===== src/rtl/mips_mem_pkg.sv =====
// ============================================================================
// Module : mips_mem_pkg
// Brief  : Shared FSM/owner encodings and default widths for mem_port_arbiter
// Rev    : 1.0  initial release
// ============================================================================
`default_nettype none

package mips_mem_pkg;

    localparam int DEF_ADDR_W     = 32;
    localparam int DEF_DATA_W     = 32;
    localparam int DEF_MEM_LAT    = 1;
    localparam int DEF_STARVE_MAX = 4;

    typedef enum logic [0:0] {
        ST_IDLE = 1'b0,
        ST_WAIT = 1'b1
    } state_e;

    typedef enum logic [0:0] {
        OWN_IF = 1'b0,
        OWN_D  = 1'b1
    } owner_e;

endpackage

`default_nettype wire


===== src/rtl/mem_port_arbiter.sv =====
// ============================================================================
// Module : mem_port_arbiter
// Brief  : Single-port memory arbiter between instruction fetch and data side
// Rev    : 1.0  initial release
// ============================================================================
`default_nettype none

module mem_port_arbiter
    import mips_mem_pkg::*;
#(
    parameter int ADDR_W     = DEF_ADDR_W,
    parameter int DATA_W     = DEF_DATA_W,
    parameter int MEM_LAT    = DEF_MEM_LAT,
    parameter int STARVE_MAX = DEF_STARVE_MAX
) (
    input  logic              clk,
    input  logic              reset,
    input  logic              if_req,
    input  logic [ADDR_W-1:0] if_addr,
    output logic              if_gnt,
    output logic              if_valid,
    output logic [DATA_W-1:0] if_rdata,
    input  logic              d_req,
    input  logic              d_we,
    input  logic [ADDR_W-1:0] d_addr,
    input  logic [DATA_W-1:0] d_wdata,
    output logic              d_gnt,
    output logic              d_valid,
    output logic [DATA_W-1:0] d_rdata,
    output logic              mem_en,
    output logic              mem_we,
    output logic [ADDR_W-1:0] mem_addr,
    output logic [DATA_W-1:0] mem_wdata,
    input  logic [DATA_W-1:0] mem_rdata,
    output logic              busy
);

    localparam int              SC_W       = ($clog2(STARVE_MAX + 1) < 1) ? 1 : $clog2(STARVE_MAX + 1);
    localparam logic [SC_W-1:0] STARVE_TOP = SC_W'(STARVE_MAX);
    localparam logic [1:0]      LAT_LOAD   = 2'(MEM_LAT - 1);

    state_e          state_q, state_d;
    owner_e          owner_q, owner_d;
    logic [1:0]      lat_q, lat_d;
    logic [SC_W-1:0] starve_q, starve_d;
    logic            we_q, we_d;
    logic            fetch_wins;

    always_ff @(posedge clk or posedge reset) begin
        if (reset) begin
            state_q  <= ST_IDLE;
            owner_q  <= OWN_IF;
            lat_q    <= 2'd0;
            starve_q <= '0;
            we_q     <= 1'b0;
        end else begin
            state_q  <= state_d;
            owner_q  <= owner_d;
            lat_q    <= lat_d;
            starve_q <= starve_d;
            we_q     <= we_d;
        end
    end

    assign fetch_wins = if_req && (!d_req || (starve_q == STARVE_TOP));

    always_comb begin
        state_d   = state_q;
        owner_d   = owner_q;
        lat_d     = lat_q;
        starve_d  = starve_q;
        we_d      = we_q;
        if_gnt    = 1'b0;
        d_gnt     = 1'b0;
        if_valid  = 1'b0;
        d_valid   = 1'b0;
        if_rdata  = '0;
        d_rdata   = '0;
        mem_en    = 1'b0;
        mem_we    = 1'b0;
        mem_addr  = '0;
        mem_wdata = '0;
        busy      = 1'b0;

        if (state_q == ST_WAIT) begin
            busy = 1'b1;
            if (lat_q == 2'd0) begin
                state_d = ST_IDLE;
                if (owner_q == OWN_IF) begin
                    if_valid = 1'b1;
                    if_rdata = mem_rdata;
                end else begin
                    d_valid = 1'b1;
                    // Writes complete with a valid pulse but carry no read data.
                    d_rdata = we_q ? '0 : mem_rdata;
                end
            end else begin
                lat_d = lat_q - 2'd1;
            end
        end else if (!reset) begin
            if (fetch_wins) begin
                if_gnt   = 1'b1;
                mem_en   = 1'b1;
                mem_addr = if_addr;
                state_d  = ST_WAIT;
                owner_d  = OWN_IF;
                we_d     = 1'b0;
                lat_d    = LAT_LOAD;
                starve_d = '0;
            end else if (d_req) begin
                d_gnt     = 1'b1;
                mem_en    = 1'b1;
                mem_we    = d_we;
                mem_addr  = d_addr;
                mem_wdata = d_wdata;
                state_d   = ST_WAIT;
                owner_d   = OWN_D;
                we_d      = d_we;
                lat_d     = LAT_LOAD;
                if (if_req && (starve_q != STARVE_TOP)) begin
                    starve_d = starve_q + 1'b1;
                end
            end
        end
    end

endmodule

`default_nettype wire


===== config.mk =====
export PLATFORM = ihp-sg13g2
export DESIGN_NAME = mem_port_arbiter
export DESIGN_NICKNAME = d
export VERILOG_FILES = /design/src/rtl/mips_mem_pkg.sv /design/src/rtl/mem_port_arbiter.sv
export SDC_FILE = /design/constraint.sdc
export NUM_CORES = 1
export LEC_CHECK = 0
export ABC_AREA = 1
export ABC_CLOCK_PERIOD_IN_PS = 1000
export BUFFER_PORTS_ARGS = -buffer_cell sg13g2_buf_2
export CAP_MARGIN = 10
export CORE_AREA = 18 18 111 114
export CTS_CLUSTER_SIZE = 5
export DETAILED_ROUTE_END_ITERATION = 12
export DIE_AREA = 0 0 129 132
export PLACE_DENSITY = 0.86
export SYNTH_ARGS = -nofsm -noshare
export SYNTH_HDL_FRONTEND = slang
export SYNTH_SLANG_ARGS = --single-unit

===== constraint.sdc =====
create_clock -name clk -period 1 [get_ports clk]
set_input_delay 0.05 -clock clk [delete_from_list [all_inputs] [get_ports clk]]
set_output_delay 0.05 -clock clk [all_outputs]
set_load 0.01 [all_outputs]

Yosys cells after proc, flatten, opt, wreduce, memory -nomap -nowiden
Cells that the tools add are included.
{"block": "totals", "register_bits": 8, "latch_bits": 0, "mem_bits_rw": 0, "romBits": 0, "in_bits": 133, "output_inout_bits": 135, "word_cells": 74, "memories": 0}
{"block": "classes", "addsub": 2, "multipliers": 0, "div": 0, "magnitude_cmp": 0, "n_eq_ne": 4, "shift": 0, "muxes": 50, "n_bitwise": 2, "n_reduce_logical": 11}
{"op": "2-to-1 mux 32 bit", "count": 15}
{"op": "2-to-1 mux 1 bit", "count": 27}
{"op": "2-to-1 mux 2 bit", "count": 5}
{"op": "2-to-1 mux 3 bit", "count": 3}
{"op": "AND reduction 3 bit", "count": 2}
{"op": "AND reduction 4 bit", "count": 1}
{"op": "nonzero test 2 bit", "count": 2}
{"op": "adder 3 x 1 -> 3 bit (second input constant)", "count": 1}
{"op": "== test 3 bit (second input constant)", "count": 1}
{"op": "!= test 3 bit (second input constant)", "count": 1}
{"op": "nonzero test 3 bit", "count": 1}
{"op": "logical AND 1 bit", "count": 2}
{"op": "logical NOT 2 bit", "count": 1}
{"op": "!= test 2 x 1 -> 1 bit (second input constant)", "count": 1}
{"op": "!= test 2 bit (second input constant)", "count": 1}
{"op": "NOT 1 bit", "count": 2}
{"op": "subtractor 2 x 1 -> 2 bit (second input constant)", "count": 1}
{"op": "logical NOT 1 bit", "count": 1}
{"op": "logical OR 1 bit", "count": 1}

Logic depth before layout (Yosys ltp)
Gate-level depths: netlist of run 1.
{"block": "depth", "depth_word": 6, "mapped_depth": 8, "mapped_depth_nobuf": 7}

Worst setup path before layout of run 1
Ideal clock, no wire load.
{"block": "synth_path", "kind": "register to output", "startpoint": "reg state_q", "endpoint": "out d_rdata[10]", "arrival_time_ps": 846, "t_required_ps": 950, "slack_ps": 104, "stages_incl_launch_ff": 7, "n_path_buf": 2, "cell_sequence": "dfrbpq_1 -> nand2b_2 -> nor3_1 -> nand2b_1 -> buf_2 -> buf_4 -> nor2_1"}
{"block": "synth_via", "elab_chain_len": 1}
{"item": "start: declaration", "line": "mem_port_arbiter.sv:42", "text": "state_e state_q, state_d;"}
{"item": "start signal: assignment", "line": "mem_port_arbiter.sv:57", "text": "state_q <= state_d;"}
{"item": "2-to-1 mux 32 bit", "line": "mem_port_arbiter.sv:85", "text": "if (state_q == ST_WAIT) begin"}
{"item": "end: declaration", "line": "mem_port_arbiter.sv:29", "text": "output logic [DATA_W-1:0] d_rdata,"}
Every way passes these cells.

Final worst setup path of run 1
{"block": "layout_path", "startpoint": "reg lat_q[0]", "endpoint": "out d_rdata[17]"}
{"block": "layout_via", "elab_chain_len": 3}
{"item": "start: declaration", "line": "mem_port_arbiter.sv:44", "text": "logic [1:0] lat_q, lat_d;"}
{"item": "start signal: assignment", "line": "mem_port_arbiter.sv:59", "text": "lat_q <= lat_d;"}
{"item": "logical NOT 2 bit", "line": "mem_port_arbiter.sv:87", "text": "if (lat_q == 2'd0) begin"}
{"item": "2-to-1 mux 32 bit", "line": "mem_port_arbiter.sv:87"}
{"item": "2-to-1 mux 32 bit", "line": "mem_port_arbiter.sv:85"}
Every way passes these cells.

==> results of run 1 <==
## critical path: cells and delay by family, from the launching register on
| kind | cells | cell delay, ns |
|---|---|---|
| buffers and inverters | 4 | 0.41 |
| DFF | 1 | 0.17 |
| and+or+nand+nor | 4 | 0.39 |
## state kept, by name, summed over array words and instances (netlist names)
| signal | count |
|---|---|
| starve_q | 3 |
| state_q | 1 |
| owner_q | 1 |
| lat_q | 2 |
| we_q | 1 |
## cell usage in the layout (no fill, tap or decap), drive strengths merged
| master | synthesis | routed |
|---|---|---|
| nand2b | 3 | 3 |
| buf | 19 | 340 |
| inv | 41 | 41 |
| nand2 | 77 | 77 |
| nand3 | 35 | 35 |
| nor2 | 70 | 70 |
| dfrbpq | 8 | 8 |
| nor3 | 2 | 2 |
| a21oi | 1 | 1 |
| xnor2 | 1 | 1 |
| o21ai | 4 | 4 |
| nor2b | 32 | 32 |
## timing repair
item | in CTS | in global routing
setup endpoints to repair | 129 | 137
resized for setup | 147 | 30
pin swaps | 6 | 8
setup buffers | 28 | 8
## cell type report
type                    count  share of cell area (%)
multi-input cells         225                   31.97
flip-flops and latches      8                   5.943
inverters                  41                   3.908
repair buffers            337                   57.53
clock buffers               3                  0.6513
## through the flow
step	util (%)	TNS [ns]	setup slack [ns]
2_1_floorplan	-	0	0.1042
3_3_place_gp	59.85	0	0.01758
3_5_place_dp	59.85	-1.577	-0.07880
4_1_cts	73.97	-4.840	-0.07578
5_1_grt	76.37	-21.75	-0.2264
6_report	76.37	-12.49	-0.1778
## where the power goes
part,switching (uW),total (uW),internal (uW)
Sequential,55.2,676,621
Combinational,1410,3070,1660
Clock,64.6,174,109
## layer usage
layer   wire length, um  share of wire (%)  GRT usage (%)  vias up
Metal3             6523                 39          16.97      145
Metal1                -                  -              -     1528
Metal4              812                4.8        0.08099        8
Metal5               89               0.53              0        -
Metal2             9424                 56          32.91     1422
## kinds of logic (layout without fill, tap and decap cells)
kind of cell / Yosys count / in the layout / share of synthesized area (%)
XOR/XNOR: 1 / 1 / 0.5212
flip-flops: 8 / 8 / 14.07
AND/OR/NAND/NOR: 219 / 219 / 65.08
buffers and inverters: 60 / 381 / 18.70
AO/OA/AOI/OAI: 5 / 5 / 1.629
## how the worst min path moves through the flow
stage / endpoint / cells past startpoint
2_1_floorplan: we_q$_DFFE_PP0P_ / 2
3_3_place_gp: we_q$_DFFE_PP0P_ / 3
3_5_place_dp: we_q$_DFFE_PP0P_ / 3
4_1_cts: we_q$_DFFE_PP0P_ / 3
5_1_grt: we_q$_DFFE_PP0P_ / 4
6_report: we_q$_DFFE_PP0P_ / 4
==> summary by stage, run 1 <==
Status
The flow ran to the end, but the final reports show violations. The final reports fail on negative setup slack.

GRT
The number of antenna violations at the first check in global routing was 0. The largest net degree at the start of global routing is 9. The global-route wire length before repair is 22860 um.

After global routing the overflow that remains totals 0. Global routing used 12.08% of the available tracks across all layers. The via count of the first global-routing pass is 2976.

STA
The final hold violation count is 0. Setup violations remaining at the end of the flow were counted as 130. The worst hold slack after final layout is 0.1303 ns. The max-fanout violation count is 0. The number of slew-limit violations in the final report came to 0. For the final database, setup skew stands at 0.003645 ns. Of the available clock period, the critical path in the final layout requires 117.8%. Derived from the worst setup path, the maximum achievable clock frequency is 0.8491 GHz. The transition time of the tightest slew-check pin is 0.2193 ns.

The slack of the critical path is -0.1778 ns. Counting I/O delays and the setup requirement, the final critical path takes 1.178 ns. The worst relative slew slack is 91.26%. Setup repair after global routing could not meet its margin everywhere.

Die
The die footprint is 17030 sq um. The placeable core region is 8754 sq um. The floorplan step set the die height to 132 um. The number of placement rows is 25. The effective utilization at floorplan is 31.81%. The number of tapcells is 0. 268 I/O pins were placed. The width of the chip is 129 um.

Clocking
TritonCTS built the clock tree. Clock tree synthesis selected as its root buffer the cell sg13g2_buf_4. CTS built an H-tree with a depth of 1.

The maximum number of buffers from clock root to sink is 2. Counting the buffers created by CTS gives 3. The later pin in the worst-skew pair is clocked with a latency of 0.16 ns. Clock-pin slew was measured on the worst setup and hold paths at 0.04 ns. The clock net in this run drives a total of 8 sinks.

The post-cts hold buffer count is 0.

Critical path
The largest individual stage delay along the critical path comes from the cell sg13g2_dfrbpq_1. The largest fanout on the critical path is 8. The launch instance of the worst register-to-register path is starve_q[0]$_DFFE_PP0P_. Traced cell by cell, the critical path runs through nand2b_2 > buf_2 > nor3_2 > nand2b_1 > buf_8 > buf_16 > nor2_2 > buf_2. For the worst setup path, the data arrival time is 1.13 ns. The end of the worst register-to-register path is owner_q$_DFFE_PP0P_. Measured in cells, the most critical reg-to-reg path has a length of 8. The critical path ends at d_rdata[17]. In this run the worst setup path begins at lat_q[0]$_DFFE_PP0P_. The largest stage delay on the critical path is 0.17 ns. The category of the critical setup timing path is reg -> out. The most used cell along the critical path is sg13g2_buf_2. At the worst endpoint, the required time is 0.95 ns. The worst setup path is captured at an output port.

The worst register-to-register path has a setup slack of 0.08 ns. The type of origin of the critical path is a flop.

Layout
After the last flow step, the layout net total stands at 749. Relative to the synthesized area, the layout overhead comes to 140.1%. In the final layout, flip-flops and latches occupy 397.4 sq um.

The post-layout instance count excluding filler cells is 614. Counting the fill cells in the layout gives 379. Summing all multi-input logic gate instances after layout gives 2137 sq um. The final design area excluding fillers is 6686 sq um. The post-route netlist has 67.75% of its cells at a drive strength greater than 1. The count of antenna diodes in the layout is 0.

Placement
The congestion estimate from routability-driven global placement came to 0.6195. The cell count after placement is 582. The placed wire-length estimate is 12580 um. The count of port buffers added during placement is 267. The total placed instance area is 5240 sq um.

Logic synthesis
In the synthesized netlist the dominant register cell turns out to be sg13g2_dfrbpq_1. Sequential cells were found to cover 14.07% of the synthesized design area. By count the netlist is led by sg13g2_nand2_1 (75), sg13g2_nor2_1 (68), sg13g2_inv_1 (39). When the netlist entered floorplanning its net count stood at 426. A synthesized cell averages 9.505 sq um. Yosys instantiated no cell more often than sg13g2_nand2_1. The post-synthesis sequential element count is 8. The mapped cell area is 2785 sq um. Ranked by total cell area, the synthesized netlist is headed by sg13g2_nand2_1 (20%), sg13g2_nor2_1 (18%), sg13g2_dfrbpq_1 (14%). The number of synthesis warnings is 1. The fraction of synthesized cell area taken by the top area cell type is 19.54%. The cell count after synthesis is 293. The synthesized design spends more area on one cell type than any other, namely sg13g2_nand2_1. The number of different library cells used by synthesis comes to 21.

Hold path
The worst hold path begins at d_we. The class of the worst hold path is in -> reg.

Power
The reported leakage power is 0.2162 uW. The power density over the cells is 586.9 nW/um^2. Overall power consumption after layout is estimated at 3924 uW.

The highest ir drop seen on vdd is 7503 uV.

Routing
The via density per instance is 5.054. The detailed-route wire length per cell is 27.44 um. After the first detailed-routing iteration, the DRC count stood at 319. The via count of the routed design is 3103. In the routed design, unresolved DRC markers number 0. For this block, the routed nets add up to 16850 um of wire. The first TritonRoute pass finished after 5 iterations. In this run the remaining antenna-violating nets after routing total 0.

Job
Across the run, the number of max-cap violations was 0.
No activity file was read; power rests on OpenSTA's default activity.
==> run 2, diff against run 1 <==
--- a/config.mk
+++ b/config.mk
@@ -6,14 +6,14 @@
 export NUM_CORES = 1
 export LEC_CHECK = 0
 export ABC_AREA = 1
-export ABC_CLOCK_PERIOD_IN_PS = 1000
+export ABC_CLOCK_PERIOD_IN_PS = 1400
 export BUFFER_PORTS_ARGS = -buffer_cell sg13g2_buf_2
 export CAP_MARGIN = 10
-export CORE_AREA = 18 18 111 114
+export CORE_AREA = 18 18 109 112
 export CTS_CLUSTER_SIZE = 5
 export DETAILED_ROUTE_END_ITERATION = 12
-export DIE_AREA = 0 0 129 132
-export PLACE_DENSITY = 0.86
+export DIE_AREA = 0 0 127 130
+export PLACE_DENSITY = 0.9
 export SYNTH_ARGS = -nofsm -noshare
 export SYNTH_HDL_FRONTEND = slang
 export SYNTH_SLANG_ARGS = --single-unit
==> constraint.sdc (replaced) <==
create_clock -name clk -period 1.4 [get_ports clk]
set_input_delay 0.07 -clock clk [delete_from_list [all_inputs] [get_ports clk]]
set_output_delay 0.07 -clock clk [all_outputs]
set_load 0.01 [all_outputs]
==> summary by stage, run 2 (synthesis gave the netlist of run 1 again) <==
Status
The flow ran to the end, and the final reports show no timing, DRC or antenna violations.

STA
The final hold violation count is 0 (unchanged). The number of slew-limit violations in the final report is 0 (unchanged). The transition time of the tightest slew-check pin is 0.2117 ns (-0.007554 ns). The clock skew is 0.0003638 ns (-0.003281 ns). Setup repair after global routing left no endpoint under its margin. Dividing the final minimum period by the clock period gives 91.55%. The total setup violations reported at the end of the flow is 0 (-100%). The worst relative slew slack is 91.56% (+0.30 points). The slack of the critical path is 0.1183 ns (+0.2961 ns). The post-route setup TNS is 0 ns (+12.49 ns). The worst hold slack after final layout is 0.09503 ns (-0.03527 ns).

The worst path in the final design needs a cycle of 1.282 ns, including I/O delays and setup. Static timing analysis puts the maximum clock frequency at 0.7802 GHz. The max-fanout violation count is 0 (unchanged).

Clocking
The total CTS buffers is 3 (unchanged). The number of buffers added for setup after CTS is 0 (-100%). The maximum number of buffers from clock root to sink came to 2 (unchanged). The clock network latency to the later pin of the worst-skew pair is 0.16 ns (about the same). The sink count of the clock tree is 8 (unchanged). TritonCTS built the clock tree. The post-cts hold buffer count is 0 (unchanged).

The CTS H-tree depth is 1 (unchanged). The clock slew seen by the registers of the worst setup and hold paths came to 0.04 ns (about the same). The tree is rooted in a sg13g2_buf_4. The count of cells resized by post-cts repair is 0 (-100%).

Layout
The flip-flop count of the largest register, all copies and words added is 3 (unchanged). The core utilization of the finished layout was 63.23% (-13 points). The net total in the final layout came to 710 (-5.2%). The count of antenna diodes in the layout is 0 (unchanged). The growth of design area from synthesis to finish is 86.84%. In the final layout, the registers with the most flip-flops are starve_q: 3 flops, lat_q: 2 flops. In the layout the commonest cells are sg13g2_buf_2 (274), sg13g2_nand2_1 (75), sg13g2_nor2_1 (68), sg13g2_inv_1 (39), sg13g2_nand3_1 (35). The share of final-layout standard cells stronger than drive strength 1 is 53.04% (-15 points). The number of fillers in the final layout is 467 (+23%).

Leaving out fill and tap cells, the most frequent cell in the layout is sg13g2_buf_2. Ranked by flip-flop count, first place goes to starve_q.

Die
The number of placement rows is 24 (-4.0%). The placeable core region came to 8230 sq um (-6.0%). The die footprint came to 16510 sq um (-3.0%). The effective utilization at floorplan came to 33.84% (+2.0 points). The number of tapcells is 0 (unchanged). The number of top-level design ports is 268 (unchanged).

The height of the die came to 130 um (-1.5%). The width of the chip is 127 um (-1.6%).

Critical path
The data required time of the critical path was 1.33 ns (+0.38 ns). The worst setup path is launched from a flop. The largest fanout on the critical path is 8 (unchanged). The kind of end point of the critical path is an output port.

The critical path in this run is classified as reg -> out. The arrival time at the worst endpoint is 1.21 ns (+0.08 ns).

GRT
The global router's overall resource usage is 10.81% (-1.3 points). The via count of the first global-routing pass came to 2621 (-12%). The number of antenna violations at the first check in global routing came to 0 (unchanged).

The global-route wire length before repair came to 19560 um (-14%). The total global routing overflow is 0 (unchanged). The largest net degree at the start of global routing is 9 (unchanged).

Routing
The Metal3 wirelength from detailed routing is 6723 um (+3.1%). The Metal4 wirelength from detailed routing was 224 um (-72%). The via density per instance is 4.584 (-9.3%). The number of routed nets with antenna violations is 0 (unchanged). The total wire length is 13910 um (-17%). The number of remaining DRC errors is 0 (unchanged). The first-pass iteration count of the detailed router came to 4 (-1).

The highest metal layer carrying signal wires in the routed design is Metal4. The detailed-route wire length per cell came to 24.19 um (-12%). The first-iteration detailed-routing DRC count came to 194 (-39%). The via count of the routed design is 2636 (-15%). The wire length on Metal2 is 6964 um (-26%).

Placement
The placed wire-length estimate came to 12670 um (+0.72%). The routability congestion estimate came to 0.6387 (+3.1%). The pre-CTS setup slack is 0.2738 ns (+0.3526 ns).

The count of port buffers added during placement came to 267 (unchanged).

Power
The power density over the cells is 373.6 nW/um^2 (-36%). The part of the total power dissipated in sequential elements is 24.9% (+7.7 points). The highest ir drop seen on vdd is 6664 uV (-11%). The share of power burned in the clock network was 6.8% (+2.4 points).

The sum of internal, switching and leakage power was 1944 uW (-50%). The reported leakage power is 0.2288 uW (+5.8%). The internal power summed over all cells came to 1114 uW (-54%). The fraction of power spent switching nets is 42.72% (+3.8 points).

The switching component of the power is 830.6 uW (-46%). The combinational cell fraction of total power is 68.3% (-10 points).

Job
The max-cap check violation count is 0 (unchanged).

Hold path
In this run the worst hold path is classified as in -> reg.
==> run 2: worst paths after layout <==
check,from,endpoint,slack (ns),cells after the start
worst max-delay path,state_q$_DFF_PP0_,mem_addr[13],0.12,9
worst min-delay path,d_we,we_q$_DFFE_PP0P_,0.1,3
worst max register to register,starve_q[0]$_DFFE_PP0P_,starve_q[1]$_DFFE_PP0P_,0.38,8
worst min register to register,we_q$_DFFE_PP0P_,we_q$_DFFE_PP0P_,0.30,2
max in group asynchronous,reset,starve_q[0]$_DFFE_PP0P_,1.09,2
min in group asynchronous,reset,state_q$_DFF_PP0_,0.29,2
==> run 2: final cells by class <==
cell class                 instances  area, sq um  share of cell area [%]
sequential                         8        391.9                   7.531
multi-input combinational        225         1878                   36.09
timing repair buffer             298         2660                   51.12
inverter                          41        230.4                   4.428
clock buffer                       3        43.55                  0.8368
==> run 2: metal layers <==
layer / vias up / global-route usage [%]
Metal4: 0 / 0
Metal1: 1441 / -
Metal2: 1146 / 25.47
Metal3: 49 / 18.43
Metal5: - / 0
==> run 2: power by group through the flow <==
stage	sequential (uW)	combinational, uW	clock, uW
2_1_floorplan	477	715	0
6_report	484	1330	133
3_5_place_dp	486	1320	0
5_1_grt	489	1450	144
4_1_cts	482	1320	133
3_3_place_gp	482	1280	0
==> run 2: per-stage QoR <==
| stage | cell area (sq um) | std cells |
|---|---|---|
| 5_1_grt | 5204 | 575 |
| 4_1_cts | 5191 | 575 |
| 2_1_floorplan | 2785 | 293 |
| 3_5_place_dp | 5147 | 572 |
| 6_report | 5204 | 575 |
| 3_3_place_gp | 5147 | 572 |
==> run 2: critical path, cell delays in order, from the launching register on <==
cell and delay [ns]:
sg13g2_dfrbpq_1 0.22, sg13g2_nor2_2 0.08, sg13g2_nand2_1 0.13, sg13g2_inv_1 0.07, sg13g2_nand2_1 0.07, sg13g2_inv_2 0.08
sg13g2_buf_1 0.17, sg13g2_nand2_1 0.08, sg13g2_nand2_1 0.05, sg13g2_buf_2 0.08
==> run 3, diff against run 2 <==
--- a/config.mk
+++ b/config.mk
@@ -9,11 +9,13 @@
 export ABC_CLOCK_PERIOD_IN_PS = 1400
 export BUFFER_PORTS_ARGS = -buffer_cell sg13g2_buf_2
 export CAP_MARGIN = 10
-export CORE_AREA = 18 18 109 112
+export CELL_PAD_IN_SITES_DETAIL_PLACEMENT = 1
+export CELL_PAD_IN_SITES_GLOBAL_PLACEMENT = 1
+export CORE_AREA = 18 18 138 141
 export CTS_CLUSTER_SIZE = 5
 export DETAILED_ROUTE_END_ITERATION = 12
-export DIE_AREA = 0 0 127 130
-export PLACE_DENSITY = 0.9
+export DIE_AREA = 0 0 156 159
+export PLACE_DENSITY = 0.89
 export SYNTH_ARGS = -nofsm -noshare
 export SYNTH_HDL_FRONTEND = slang
 export SYNTH_SLANG_ARGS = --single-unit
==> summary by stage, run 3 (synthesis gave the netlist of run 1 again) <==
Clocking
The maximum number of buffers from clock root to sink is 2 (unchanged). The sink count of the clock tree is 8 (unchanged). The clock tree from TritonCTS is done. The clock slew seen by the registers of the worst setup and hold paths was 0.04 ns (about the same).

The clock network latency to the later pin of the worst-skew pair is 0.16 ns (about the same). The post-cts hold buffer count is 0 (unchanged). The CTS H-tree depth is 1 (unchanged). The total CTS buffers is 3 (unchanged).

The clock tree root driver cell is sg13g2_buf_4.

STA
The total setup violations reported at the end of the flow came to 0 (unchanged). The portion of the clock cycle consumed by the worst path in the final layout is 93.97% (+2.4 points). The number of slew-limit violations in the final report is 0 (unchanged). The max-fanout violation count is 0 (unchanged). Setup repair after global routing could not meet its margin everywhere. The minimum period implied by the final worst setup slack came to 1.316 ns (+0.03385 ns). The maximum clock rate is 0.7601 GHz (-2.6%). The transition time of the tightest slew-check pin is 0.2276 ns (+0.01594 ns). The final hold violation count is 0 (unchanged). The slack of the critical path is 0.08444 ns (-0.03385 ns). The worst relative slew slack is 90.92% (-0.64 points). The clock skew is 0.003273 ns (+0.002909 ns).

Status
The flow ran to the end, and the final reports show no timing, DRC or antenna violations.

Hold path
The worst hold path belongs to the class in -> reg. The worst hold path cell count is 3 (unchanged).

Placement
The pre-CTS setup slack was 0.1882 ns (-0.08558 ns). The routability congestion estimate is 0.6490 (+1.6%). The placed wire-length estimate is 14770 um (+17%).

The count of port buffers added during placement is 267 (unchanged). The cell count after placement is 571 (-0.17%).

Power
The part of the total power dissipated in sequential elements is 24.5% (-0.4 points). The switching component of the power came to 858.5 uW (+3.4%). The power density over the cells was 378.7 nW/um^2 (+1.3%). The combinational cell fraction of total power is 68.9% (+0.6 points). The share of power burned in the clock network was 6.5% (-0.3 points). The sum of internal, switching and leakage power is 1984 uW (+2.0%). The reported leakage power is 0.5368 uW (+130%). The highest ir drop seen on vdd is 6617 uV (-0.71%). The internal power summed over all cells was 1125 uW (+1.0%).

The fraction of power spent switching nets is 43.27% (+0.55 points).

Routing
The total wire length came to 16070 um (+16%). The number of remaining DRC errors is 0 (unchanged). The first-pass iteration count of the detailed router is 4 (unchanged). The detailed-route wire length per cell is 27.81 um (+15%). The number of routed nets with antenna violations came to 0 (unchanged).

The via density per instance came to 4.561 (-0.52%). The via count of the routed design is 2636 (unchanged). The first-iteration detailed-routing DRC count was 114 (-41%).

Critical path
The largest stage delay on the critical path came to 0.22 ns (about the same). The count of cells along the worst register-to-register path is 6 (-2). The data required time of the critical path is 1.33 ns (about the same). The critical path in this run is classified as reg -> out. The largest fanout on the critical path is 8 (unchanged). The type of origin of the critical path is a flop.

By instance count, the cell type seen most on the critical path is sg13g2_nand2_1. The kind of end point of the critical path is an output port. The largest individual stage delay along the critical path comes from the cell sg13g2_dfrbpq_1.

Traced cell by cell, the critical path runs through nor2_2 > nand2_1 > nand2_1 > nand2_2 > buf_2 > buf_1 > nand3_1 > nand2_1 > buf_2. The arrival time at the worst endpoint is 1.25 ns (+0.04 ns).

GRT
The via count of the first global-routing pass is 2810 (+7.2%). The global router's overall resource usage is 8.225% (-2.6 points). The number of antenna violations at the first check in global routing is 0 (unchanged).

The largest net degree at the start of global routing is 9 (unchanged). The global-route wire length before repair was 22690 um (+16%). The total global routing overflow is 0 (unchanged).

Die
The effective utilization at floorplan came to 19.26% (-15 points). The placeable core region was 14460 sq um (+76%). The height of the die is 159 um (+22%).

The number of placement rows was 32 (+33%). The number of top-level design ports is 268 (unchanged). The number of tapcells came to 0 (unchanged).

The die footprint is 24800 sq um (+50%). The width of the chip is 156 um (+23%).

Job
The max-cap check violation count is 0 (unchanged).

Layout
Leaving out fill and tap cells, the most frequent cell in the layout is sg13g2_buf_2. The largest registers in the layout are starve_q: 3 flops, lat_q: 2 flops. The count of antenna diodes in the layout came to 0 (unchanged). The share of final-layout standard cells stronger than drive strength 1 is 53.11% (+0.071 points).

The top cell types in the final layout, fill and taps aside, are sg13g2_buf_2 (274), sg13g2_nand2_1 (75), sg13g2_nor2_1 (68), sg13g2_inv_1 (39), sg13g2_nand3_1 (35). The flip-flop count of the largest register, all copies and words added is 3 (unchanged). The net total in the final layout came to 713 (+0.42%). The register ranked first by flip-flop count is starve_q. The post-layout instance count excluding filler cells came to 578 (+0.52%). The growth of design area from synthesis to finish is 88.14%.
## run 3: metrics by stage
stage	instance area, sq um	TNS [ns]	hold slack [ns]	util, %
final	5240	0	0.1001	36.25
after global placement	5137	0	0.2665	35.53
after CTS	5180	0	0.1008	35.83
after global routing	5240	-0.3629	0.1239	36.25
after detailed placement	5137	0	0.2728	35.53
after floorplan	2785	0	0.1823	-
## run 3: path summary, 6_finish.rpt
check,startpoint,to,slack [ns]
worst max-delay path,starve_q[0]$_DFFE_PP0P_,mem_addr[0],0.08
worst min-delay path,d_we,we_q$_DFFE_PP0P_,0.10
worst max register to register,state_q$_DFF_PP0_,we_q$_DFFE_PP0P_,0.46
worst min register to register,we_q$_DFFE_PP0P_,we_q$_DFFE_PP0P_,0.31
max in group asynchronous,reset,we_q$_DFFE_PP0P_,1.07
min in group asynchronous,reset,starve_q[1]$_DFFE_PP0P_,0.31
## run 3: area by class of cell
type,count,area (sq um)
inverters,41,230.4
fillers,1251,9217
flip-flops and latches,8,391.9
repair buffers,301,2689
clock buffers,3,43.55
multi-input cells,225,1885
## run 3: worst max-delay path, delay by kind of cell (launching register included)
kind | cells | cell delay [ns]
AND/OR/NAND/NOR | 6 | 0.45
flip-flops | 1 | 0.22
buffers and inverters | 3 | 0.39
## run 3: power groups by stage
stage | clock (uW) | sequential (uW) | combinational, uW
6_report | 130 | 486 | 1370
5_1_grt | 143 | 496 | 1500
4_1_cts | 134 | 489 | 1360
3_5_place_dp | 0 | 492 | 1350
3_3_place_gp | 0 | 485 | 1300
2_1_floorplan | 0 | 477 | 715
## run 3: repair_timing
action                     4_1_cts  5_1_grt
resized for setup                0        8
setup endpoints to repair        0       67
setup buffers                    0        4
## run 3: layer usage
metal / vias to the layer above / track usage, % / wire (um)
Metal2: 1178 / 19.69 / 8330
Metal4: 0 / 0 / 97
Metal1: 1442 / - / -
Metal3: 16 / 13.76 / 7645
Metal5: - / 0 / 0
